### src/rtl/condition_unit_pkg.sv
`default_nettype none
// ============================================================================
// Module      : condition_unit_pkg
// Description : Shared types and constants for the branch condition unit:
//               branch-type encoding, ARM-style condition codes and the bit
//               positions of N, Z, C, V inside the stored flag vector.
// Revision    : 1.0 - initial release
// ============================================================================
package condition_unit_pkg;

    // Branch flavours carried on br_type_i
    typedef enum logic [1:0] {
        BR_UNCOND = 2'b00,
        BR_CBZ    = 2'b01,
        BR_CBNZ   = 2'b10,
        BR_COND   = 2'b11
    } br_type_t;

    // Condition codes for B.cond
    localparam logic [3:0] COND_EQ = 4'b0000;
    localparam logic [3:0] COND_NE = 4'b0001;
    localparam logic [3:0] COND_HS = 4'b0010;
    localparam logic [3:0] COND_LO = 4'b0011;
    localparam logic [3:0] COND_MI = 4'b0100;
    localparam logic [3:0] COND_PL = 4'b0101;
    localparam logic [3:0] COND_VS = 4'b0110;
    localparam logic [3:0] COND_VC = 4'b0111;
    localparam logic [3:0] COND_HI = 4'b1000;
    localparam logic [3:0] COND_LS = 4'b1001;
    localparam logic [3:0] COND_GE = 4'b1010;
    localparam logic [3:0] COND_LT = 4'b1011;
    localparam logic [3:0] COND_GT = 4'b1100;
    localparam logic [3:0] COND_LE = 4'b1101;
    localparam logic [3:0] COND_AL = 4'b1110;
    localparam logic [3:0] COND_NV = 4'b1111;

    // Bit positions inside the {N,Z,C,V} vector (MSB = N)
    localparam int unsigned FLAG_N = 3;
    localparam int unsigned FLAG_Z = 2;
    localparam int unsigned FLAG_C = 1;
    localparam int unsigned FLAG_V = 0;

endpackage
`default_nettype wire

### src/rtl/cond_decode.sv
`default_nettype none
// ============================================================================
// Module      : cond_decode
// Description : Purely combinational condition-code evaluator. Maps a B.cond
//               condition code and an NZCV vector to a single taken bit.
// Revision    : 1.0 - initial release
// ============================================================================
module cond_decode
    import condition_unit_pkg::*;
#(
    parameter int COND_LENGTH = 4,
    parameter int FLAG_COUNT  = 4
) (
    input  logic [COND_LENGTH-1:0] cond_i,
    input  logic [FLAG_COUNT-1:0]  flags_i,
    output logic                   taken_o
);

    logic w_n;
    logic w_z;
    logic w_c;
    logic w_v;

    assign w_n = flags_i[FLAG_N];
    assign w_z = flags_i[FLAG_Z];
    assign w_c = flags_i[FLAG_C];
    assign w_v = flags_i[FLAG_V];

    // Evaluate the selected condition against the supplied flags
    always_comb begin
        taken_o = 1'b0;
        case (cond_i[3:0])
            COND_EQ: taken_o = w_z;
            COND_NE: taken_o = ~w_z;
            COND_HS: taken_o = w_c;
            COND_LO: taken_o = ~w_c;
            COND_MI: taken_o = w_n;
            COND_PL: taken_o = ~w_n;
            COND_VS: taken_o = w_v;
            COND_VC: taken_o = ~w_v;
            COND_HI: taken_o = w_c & ~w_z;
            COND_LS: taken_o = ~(w_c & ~w_z);
            COND_GE: taken_o = (w_n == w_v);
            COND_LT: taken_o = (w_n != w_v);
            COND_GT: taken_o = ~w_z & (w_n == w_v);
            COND_LE: taken_o = ~(~w_z & (w_n == w_v));
            COND_AL: taken_o = 1'b1;
            COND_NV: taken_o = 1'b1;
            default: taken_o = 1'b0;
        endcase
    end

endmodule
`default_nettype wire

### src/rtl/condition_unit.sv
`default_nettype none
// ============================================================================
// Module      : condition_unit
// Description : Branch condition unit. Keeps an NZCV register loaded from the
//               ALU and produces a registered taken decision one cycle after
//               each accepted branch request. Stall freezes everything.
// Revision    : 1.0 - initial release
// ============================================================================
module condition_unit
    import condition_unit_pkg::*;
#(
    parameter int COND_LENGTH = 4,
    parameter int FLAG_COUNT  = 4
) (
    input  logic                   clk_i,
    input  logic                   reset_i,
    input  logic                   negative_i,
    input  logic                   zero_i,
    input  logic                   carryout_i,
    input  logic                   overflow_i,
    input  logic                   set_flags_i,
    input  logic                   stall_i,
    input  logic                   br_valid_i,
    input  logic [1:0]             br_type_i,
    input  logic [COND_LENGTH-1:0] cond_i,
    output logic                   taken_o,
    output logic                   taken_valid_o,
    output logic [FLAG_COUNT-1:0]  flags_o
);

    logic [FLAG_COUNT-1:0] r_flags;
    logic                  r_taken;
    logic                  r_taken_valid;
    logic [FLAG_COUNT-1:0] w_alu_flags;
    logic                  w_cond_taken;
    logic                  w_decision;

    // Pack the live ALU status bits into NZCV order
    always_comb begin
        w_alu_flags         = '0;
        w_alu_flags[FLAG_N] = negative_i;
        w_alu_flags[FLAG_Z] = zero_i;
        w_alu_flags[FLAG_C] = carryout_i;
        w_alu_flags[FLAG_V] = overflow_i;
    end

    // B.cond looks at the stored (pre-update) flags, never the live ones
    cond_decode #(
        .COND_LENGTH (COND_LENGTH),
        .FLAG_COUNT  (FLAG_COUNT)
    ) u_cond_decode (
        .cond_i  (cond_i),
        .flags_i (r_flags),
        .taken_o (w_cond_taken)
    );

    // Select the decision for the requested branch type
    always_comb begin
        w_decision = 1'b0;
        case (br_type_t'(br_type_i))
            BR_UNCOND: w_decision = 1'b1;
            BR_CBZ:    w_decision = zero_i;
            BR_CBNZ:   w_decision = ~zero_i;
            BR_COND:   w_decision = w_cond_taken;
            default:   w_decision = 1'b0;
        endcase
    end

    // Flag register and registered decision; stall holds every bit
    always_ff @(posedge clk_i or posedge reset_i) begin
        if (reset_i) begin
            r_flags       <= '0;
            r_taken       <= 1'b0;
            r_taken_valid <= 1'b0;
        end else if (!stall_i) begin
            if (set_flags_i) begin
                r_flags <= w_alu_flags;
            end
            if (br_valid_i) begin
                r_taken <= w_decision;
            end
            r_taken_valid <= br_valid_i;
        end
    end

    assign taken_o       = r_taken;
    assign taken_valid_o = r_taken_valid;
    assign flags_o       = r_flags;

endmodule
`default_nettype wire

### config.mk
export PLATFORM = ihp-sg13g2
export DESIGN_NAME = condition_unit
export DESIGN_NICKNAME = d
export VERILOG_FILES = /design/src/rtl/condition_unit_pkg.sv /design/src/rtl/cond_decode.sv /design/src/rtl/condition_unit.sv
export SDC_FILE = /design/constraint.sdc
export NUM_CORES = 1
export LEC_CHECK = 0
export BUFFER_PORTS_ARGS = -buffer_cell sg13g2_buf_2
export CAP_MARGIN = 10
export CORE_AREA = 18 18 81 84
export CTS_BUF_LIST = sg13g2_buf_4 sg13g2_buf_8
export CTS_CLUSTER_DIAMETER = 200
export DETAILED_ROUTE_END_ITERATION = 7
export DIE_AREA = 0 0 99 102
export GPL_TIMING_DRIVEN = 0
export SETUP_SLACK_MARGIN = 0.05
export SLEW_MARGIN = 20
export SYNTH_ARGS = -nofsm -noshare
export SYNTH_HDL_FRONTEND = slang
export SYNTH_SLANG_ARGS = --single-unit
### constraint.sdc
create_clock -name clk_i -period 1.1 [get_ports clk_i]
set_clock_uncertainty 0.15 [all_clocks]
set_input_delay 0.11 -clock clk_i [delete_from_list [all_inputs] [get_ports clk_i]]
set_output_delay 0.11 -clock clk_i [all_outputs]
set_load 0.03 [all_outputs]
==> results of run 1 <==
[logic make-up after synthesis]
group | after synthesis
AND/OR/NAND/NOR | 14
AO/OA/AOI/OAI | 7
buffers and inverters | 3
flip-flops | 6
XOR/XNOR | 5
multiplexers | 5
[report_power, final]
group | internal, mW | total [mW] | switching [mW]
sequential | 0.336 | 0.348 | 0.0124
combinational | 0.0937 | 0.186 | 0.0921
clock | 0.102 | 0.156 | 0.0538
[worst register-to-register path, stage delays in order (launching register included)]
cell	delay [ps]
dfrbpq_2	200
xnor2_1	120
xor2_1	150
nor3_2	50
or4_1	160
o21ai_1	90
[sequential cells by signal, indices dropped and copies added, names as in the netlist]
name / flops
flags_o: 4
taken_valid_o: 1
taken_o: 1
[Yosys cell counts (all sizes together)]
master,number,share of area [%]
and3,1,1.9
and2,1,1.3
or4,1,2.1
nor2b,5,6.6
xnor2,3,6.4
a21o,1,1.9
a21oi,1,1.3
mux2,5,14
dfrbpq,6,43
nand2,2,2.1
xor2,2,4.2
o21ai,4,5.3
nor3,3,5.0
a22oi,1,1.6
nand2b,1,1.3
inv,3,2.4
[metal layers]
layer   track usage [%]  wire length, µm  vias up
Metal4                0               36        0
Metal5                0                0        -
Metal1                -                -      208
Metal2             6.44              860      156
Metal3             3.75              712        4
[placed cells by master (no fill, tap or decap), types with 2 or more instances in the layout]
cell | Yosys | routed
buf_1 | 0 | 4
nor2b_1 | 5 | 5
buf_4 | 0 | 3
mux2_1 | 4 | 4
nand2_1 | 2 | 2
inv_1 | 3 | 4
xnor2_1 | 3 | 3
nor3_2 | 1 | 2
dfrbpq_1 | 6 | 2
o21ai_1 | 4 | 4
dlygate4sd3_1 | 0 | 4
buf_2 | 0 | 20
xor2_1 | 2 | 2
dfrbpq_2 | 0 | 4
[final cells by class]
type	count	share of cell area (%)
multi-input combinational	31	37.2
sequential	6	29.4
timing repair buffer	28	27.0
clock buffer	3	4.26
inverter	3	1.60
clock inverter	1	0.532
[what timing repair did]
action / 4_1_cts / 5_1_grt
resized for setup: 0 / 1
hold buffers: 4 / 0
hold endpoints to repair: 4 / 0
setup buffers: 4 / 0
pin swaps: 6 / 6
setup endpoints to repair: 1 / 1
[through the flow]
step / TNS, ps / util, % / power, mW
final: 0 / 25.5 / 0.690
after global routing: -26.1 / 25.5 / 0.729
after CTS: 0 / 25.3 / 0.694
after detailed placement: -33.9 / 21.8 / 0.518
after global placement: -13.0 / 21.8 / 0.515
after floorplan: 0 / - / 0.457
[how the worst max path moves through the flow]
| stage | from | to | slack (ps) | cells after the start |
|---|---|---|---|---|
| 6_report | flags_o[3]$_DFFE_PP0P_ | taken_o$_DFFE_PP0P_ | 60 | 5 |
| 5_1_grt | flags_o[3]$_DFFE_PP0P_ | taken_o$_DFFE_PP0P_ | -30 | 5 |
| 4_1_cts | flags_o[0]$_DFFE_PP0P_ | taken_o$_DFFE_PP0P_ | 40 | 5 |
| 3_5_place_dp | cond_i[2] | taken_o$_DFFE_PP0P_ | -30 | 6 |
| 3_3_place_gp | cond_i[2] | taken_o$_DFFE_PP0P_ | -10 | 6 |
| 2_1_floorplan | flags_o[0]$_DFFE_PP0P_ | taken_o$_DFFE_PP0P_ | 50 | 5 |
==> metrics.txt, run 1 <==
xor/xnor cell area share of the yosys netlist 10.6%; worst reg2reg path endpoint taken_o$_DFFE_PP0P_; sequential fraction of the synthesis area 43.0%; r2r setup slk ~55 ps; worst-margin pin slew 264 ps; CTS tree built; routed length per instance 22.3 µm; core area 0.00401 mm²; synth warn 1; simple-gate share of the synthesized area 20.4%; multiplexer share of the synthesized area 13.5%; worst reg-to-reg path cell count 5; synthesized area per cell 17.1 µm²; Residual DRC 0; Hold EP taken_valid_o$_DFFE_PP0N_; detailed placer's ending HPWL approximately 1300 µm; Post-DRT Antenna Nets 0; Inserted Diodes 0; IO buf count 20; Reg-to-Reg Start flags_o[3]$_DFFE_PP0P_; TAP cells 0; CTS buffer count 3; CTS Sinks 6; share of cells above drive strength 1 41.7%; CP startpoint kind flop; Placed Area 873 µm²; Cells on Worst Hold Path 2; Mapped Area between 600 and 700 µm²; Crit. End Element flop; clock transition at the registers of the reported paths 30 ps; final global-route overflow total 0; Static Leak 188 nW; first-pass GRT wire length ~2500 µm; via count of the first global-routing pass ~420; VDD IR-drop max 2.71 mV; H-tree levels 1; RSZ-0062 raised after global routing true; count of pins over their slew limit 0; worst min-delay path category primary input to flop; Period minus WS final around 1000 ps; pin count of the biggest net entering global routing 7; Critical-path top delay cell dfrbpq_2; GRT Total Usage 2.48%; Cell Chain, Critical Path xnor2_1 > xor2_1 > nor3_2 > or4_1 > o21ai_1; Initial DRT Pass Iterations 4; CTS max path bufs 2; status finished clean; via count around 370; Starting Density 17.1%; kind of critical path flop to flop; RePlAce Congestion 0.473; max incr delay on CP approximately 200 ps; Worst Path Required roughly 1000 ps; Avg Vias per Cell 5.11; cell area power density 674 mW/mm²; row count 17; Post-Route WL 1610 µm; Area growth, synth to finish 49.6%; kind of cell adding the most delay to the critical path XOR/XNOR gates; Multi-input gate area around 380 µm²; initial antenna violation count 0; CP arrival 920 ps; drt first-iter violations 28; Non-Filler Instances 72; hold violation count in the final report 0; post-route setup slack 55.3 ps; max-fanout violation count 0; pre-CTS WS -33.9 ps; chip width 99 µm; HP Start stall_i; FF+latch count, synth 6; syn nets between 50 and 60; worst-skew pair later-pin latency 160 ps; compound-gate portion of the synthesized area 10.1%; CP Max Fanout 3; headroom to the max-slew limit 89.5%; combinational family with the most area after synthesis simple AND/OR/NAND/NOR gates; Root Driver buf_4; endpoints failing setup 0; crit share post-route between 90% and 100%; # fillers 298; synthesized instance count 40; count of cell types in the netlist 18; max cap viols 0; Critical path buffers and inverters 0; Ports 21; Chip Height 102 µm; fin nets 88; register area 301 µm²; Die Footprint roughly 0.01 mm²; Hold WS about 8.0 ps; Cells after DPL 60; fmax approximately 960 MHz; Final Instance Area 0.00102 mm²
Power figures use the tool's default switching activity.
==> inputs of run 2 (changes only) <==
- BUFFER_PORTS_ARGS: -buffer_cell sg13g2_buf_2 -> -buffer_cell sg13g2_buf_4
- REMOVE_ABC_BUFFERS: not set -> 1
- TNS_END_PERCENT: not set -> 10
==> metrics.txt, run 2 (same netlist as run 1, synthesis figures left out) <==
WL Metal3 766 µm (+7.6%); VDD IR-drop max 4.56 mV (+68%); Cells after DPL 60 (unchanged); Metal4 wire len 29 µm (-19%); RSZ-0062 raised after global routing true; Avg Vias per Cell 5.10 (-0.27%); Post-Route WL 1700 µm (+5.6%); Area growth, synth to finish 66.3%; Crit. End Element flop; headroom to the max-slew limit 89.5% (about the same); worst-skew pair later-pin latency 160 ps (about the same); kind of critical path flop to flop; Period minus WS final 1090 ps (+42.9 ps); CTS Sinks 6 (unchanged); H-tree levels 1 (unchanged); worst min-delay path category primary input to flop; Post-DRT Antenna Nets 0 (unchanged); GRT Total Usage 2.66% (+0.18 points); detailed placer's ending HPWL 1390 µm (+7.5%); IO buf count 20 (unchanged); first-pass GRT wire length 2750 µm (+8.5%); fmax 919 MHz (-3.9%); CP Max Fanout 3 (unchanged); chip width 99 µm (unchanged); Worst Path Required 970 ps (about the same); share of cells above drive strength 1 41.7% (unchanged); r2r setup slk 10 ps (-40 ps); via count 367 (-0.27%); Residual DRC 0 (unchanged); Root Driver buf_4; Static Leak 188 nW (about the same); crit share post-route 98.9% (+3.9 points); max-fanout violation count 0 (unchanged); TAP cells 0 (unchanged); row count 17 (unchanged); Non-Filler Instances 72 (unchanged); CTS buffer count 3 (unchanged); core area 0.00401 mm² (unchanged); routed length per instance 23.6 µm (+5.6%); max reg flops 4 (unchanged); Inserted Diodes 0 (unchanged); Final Instance Area 0.00114 mm² (+11%); via count of the first global-routing pass 418 (-1.2%); most common cell after layout, fill and taps aside buf_4; Ports 21 (unchanged); CTS tree built; Die Footprint 0.0101 mm² (unchanged); worst-margin pin slew 264 ps (+0.228 ps); pin count of the biggest net entering global routing 7 (unchanged); Placed Area 974 µm² (+12%); final global-route overflow total 0 (unchanged); cell area power density 628 mW/mm² (-6.9%); clock transition at the registers of the reported paths 30 ps (about the same); endpoints failing setup 0 (unchanged); CP arrival 960 ps (+40 ps); status finished clean; Chip Height 102 µm (unchanged); initial antenna violation count 0 (unchanged); most frequent cells in the layout buf_4, nor2b_1, dlygate4sd3_1; Starting Density 17.1% (unchanged); drt first-iter violations 29 (+3.6%); CP startpoint kind flop; RePlAce Congestion 0.490 (+3.6%); utilization after layout 28.4% (+2.9 points); fin nets 89 (+1.1%); hold violation count in the final report 0 (unchanged); count of pins over their slew limit 0 (unchanged); Initial DRT Pass Iterations 4 (unchanged); max cap viols 0 (unchanged); CTS max path bufs 2 (unchanged); wire length on Metal2 903 µm (+5.0%)
-- run 2: changes by cell type in the layout (fill, tap and decap cells not counted), sizes merged --
cell         previous run  this run
inv                     4         3
dlygate4sd3             4         5
-- run 2: critical path: stages, from the launching register on --
cell and delay, ps:
dfrbpq_2 190, mux2_1 130, xnor2_1 100, and3_1 80
or4_1 180, o21ai_1 110
-- run 2: cell type report --
class	instances	area, µm²
inverters	3	16.3
fillers	276	2870
flip-flops and latches	6	301
repair buffers	29	403
multi-input cells	31	374
clock buffers	3	43.5
-- run 2: through the flow --
step | hold slack, ps | power [mW] | TNS [ps] | worst slack, ps
floorplan | 55.6 | 0.451 | -25.9 | -25.9
global placement | 134 | 0.534 | -0.105 | -0.105
detailed placement | 136 | 0.540 | -27.6 | -27.6
CTS | 1.83 | 0.718 | 0 | 20.4
global route | 55.3 | 0.750 | -16.7 | -16.7
finish | 52.3 | 0.714 | 0 | 12.4
-- run 2: what timing repair did --
action                     4_1_cts  5_1_grt
hold endpoints to repair         4        1
hold buffers                     4        1
setup endpoints to repair        1        1
setup buffers                    4        0
gates resized for setup          4        0
pin swaps                        3        5
cloned                           0        0
-- run 2: path summary, 6_finish.rpt --
path	startpoint	to	depth (start not counted)
setup / recovery	flags_o[0]$_DFFE_PP0P_	taken_o$_DFFE_PP0P_	5
hold / removal	stall_i	taken_valid_o$_DFFE_PP0N_	3
setup reg to reg	flags_o[0]$_DFFE_PP0P_	taken_o$_DFFE_PP0P_	5
hold reg to reg	taken_valid_o$_DFFE_PP0N_	taken_valid_o$_DFFE_PP0N_	1
max in group asynchronous	reset_i	flags_o[1]$_DFFE_PP0P_	2
min in group asynchronous	reset_i	flags_o[3]$_DFFE_PP0P_	2
-- run 2: power breakdown --
part	switching, mW	internal (mW)
combinational	0.0911	0.121
clock	0.0513	0.0992
sequential	0.0147	0.336
-- run 2: per-layer routing --
metal	global-route usage (%)	up-vias	share of wire [%]
Metal2	6.63	157	53
Metal1	-	206	-
Metal3	4.24	4	45
Metal4	0	0	1.7
Metal5	0	-	0
==> inputs of run 3 (changes only) <==
- CELL_PAD_IN_SITES_DETAIL_PLACEMENT: not set -> 1
- CELL_PAD_IN_SITES_GLOBAL_PLACEMENT: not set -> 2
- PLACE_DENSITY_LB_ADDON: not set -> 0.1
==> metrics.txt, run 3 (same netlist as run 1, synthesis figures left out) <==
endpoints failing setup 0 (unchanged); Worst Path Required 980 ps (about the same); most frequent cells in the layout buf_4, nor2b_1, buf_1; Tot Pwr 713 µW (-0.18%); Logic pwr share 29.0% (-0.8 points); via count 367 (unchanged); CTS tree built; Inserted Diodes 0 (unchanged); CTS buffer count 3 (unchanged); Cell Chain, Critical Path mux2_1 > xnor2_1 > and3_1 > or4_1 > o21ai_1; fin nets 89 (unchanged); status finished clean; CTS max path bufs 2 (unchanged); clock network power share 21.3% (+0.2 points); fmax 925 MHz (+0.57%); cell area power density 632 mW/mm² (+0.79%); max-fanout violation count 0 (unchanged); first-pass GRT wire length 2470 µm (-10%); Psw 157 µW (+0.16%); headroom to the max-slew limit 90.2% (+0.73 points); kind of critical path flop to flop; gr busiest metal Metal2; drt first-iter violations 14 (-52%); RSZ-0062 raised after global routing true; Internal 555 µW (-0.27%); Avg Vias per Cell 5.10 (unchanged); CTS Sinks 6 (unchanged); Metal4 GRT Util 0% (unchanged); max incr delay on CP 200 ps (about the same); CP arrival 960 ps (about the same); TAP cells 0 (unchanged); Critical path buffers and inverters 0 (unchanged); Initial DRT Pass Iterations 2 (-2); Post-Route WL 1610 µm (-5.5%); Die Footprint 0.0101 mm² (unchanged); VDD IR-drop max 4.82 mV (+5.7%); most common cell after layout, fill and taps aside buf_4; count of pins over their slew limit 0 (unchanged); max cap viols 0 (unchanged); routed length per instance 22.3 µm (-5.5%); IO buf count 20 (unchanged); Chip Height 102 µm (unchanged); H-tree levels 1 (unchanged); pin count of the biggest net entering global routing 7 (unchanged); kind of cell adding the most delay to the critical path simple AND/OR/NAND/NOR gates; Crit. End Element flop; Final Instance Area 0.00113 mm² (-0.96%); crit share post-route 98.3% (-0.56 points); row count 17 (unchanged); Metal2 usage 5.12% (-1.5 points); initial antenna violation count 0 (unchanged); Flop pwr share 49.7% (+0.6 points); share of cells above drive strength 1 40.3% (-1.4 points); worst min-delay path category primary input to flop; Residual DRC 0 (unchanged); Ports 21 (unchanged); Critical-path top delay cell dfrbpq_2; core area 0.00401 mm² (unchanged); worst-margin pin slew 246 ps (-18.4 ps); Static Leak 182 nW (-2.9%); Placed Area 974 µm² (unchanged); GRT Total Usage 2.32% (-0.34 points); clock transition at the registers of the reported paths 30 ps (about the same); final global-route overflow total 0 (unchanged); detailed placer's ending HPWL 1370 µm (-1.2%); CP startpoint kind flop; max reg flops 4 (unchanged); CP Max Fanout 4 (+1); Net Sw Frac 22.1% (+0.074 points); Period minus WS final 1080 ps (-6.16 ps); chip width 99 µm (unchanged); Post-DRT Antenna Nets 0 (unchanged); Metal3 Track Usage GR 4.20% (-0.037 points); Area growth, synth to finish 64.7%; Starting Density 17.1% (unchanged); hold violation count in the final report 0 (unchanged); RePlAce Congestion 0.493 (+0.55%); Root Driver buf_4; via count of the first global-routing pass 423 (+1.2%); worst-skew pair later-pin latency 160 ps (about the same)
-- run 3: power by group through the flow --
stage               clock, mW  sequential, mW  combinational [mW]
floorplan                   0           0.376              0.0743
global placement            0           0.354               0.188
detailed placement          0           0.353               0.187
CTS                     0.155           0.353               0.202
global route            0.164           0.358               0.225
finish                  0.152           0.354               0.207
-- run 3: metrics by stage --
step                setup TNS (ps)  hold WS [ps]  setup slack (ps)  util [%]  cells
floorplan                    -25.9          55.6             -25.9         -     40
global placement             -44.6           136             -44.6      24.3     60
detailed placement           -39.9           135             -39.9      24.3     60
CTS                          -16.7          3.27             -16.7      27.5     69
global route                 -52.9          4.42             -52.9      28.1     72
finish                           0          3.81              18.6      28.1     72
-- run 3: layer usage --
layer	vias to the layer above	part of all wire [%]	wire, µm
Metal5	-	0	0
Metal4	0	0	0
Metal3	0	48	776
Metal2	158	52	829
Metal1	209	-	-
-- run 3: cell type report --
| class | instances | area (µm²) |
|---|---|---|
| Fill cell | 298 | 2880 |
| Timing Repair Buffer | 29 | 392 |
| Multi-Input combinational cell | 31 | 374 |
| Sequential cell | 6 | 301 |
| Clock buffer | 3 | 43.5 |
| Inverter | 3 | 16.3 |
-- run 3: path summary, 6_finish.rpt --
path	startpoint	endpoint	slack, ps	depth (start not counted)
min in group asynchronous	reset_i	flags_o[3]$_DFFE_PP0P_	140	2
hold reg to reg	taken_valid_o$_DFFE_PP0N_	taken_valid_o$_DFFE_PP0N_	170	1
setup reg to reg	flags_o[0]$_DFFE_PP0P_	taken_o$_DFFE_PP0P_	20	5
hold / removal	stall_i	taken_valid_o$_DFFE_PP0N_	4	2
setup / recovery	flags_o[0]$_DFFE_PP0P_	taken_o$_DFFE_PP0P_	20	5
max in group asynchronous	reset_i	flags_o[2]$_DFFE_PP0P_	640	2
-- run 3: what timing repair did --
item / CTS / global route
hold endpoints to repair: 4 / 0
setup endpoints to repair: 1 / 1
resized for setup: 2 / 2
hold buffers: 4 / 0
pin swaps: 3 / 6
setup buffers: 2 / 3
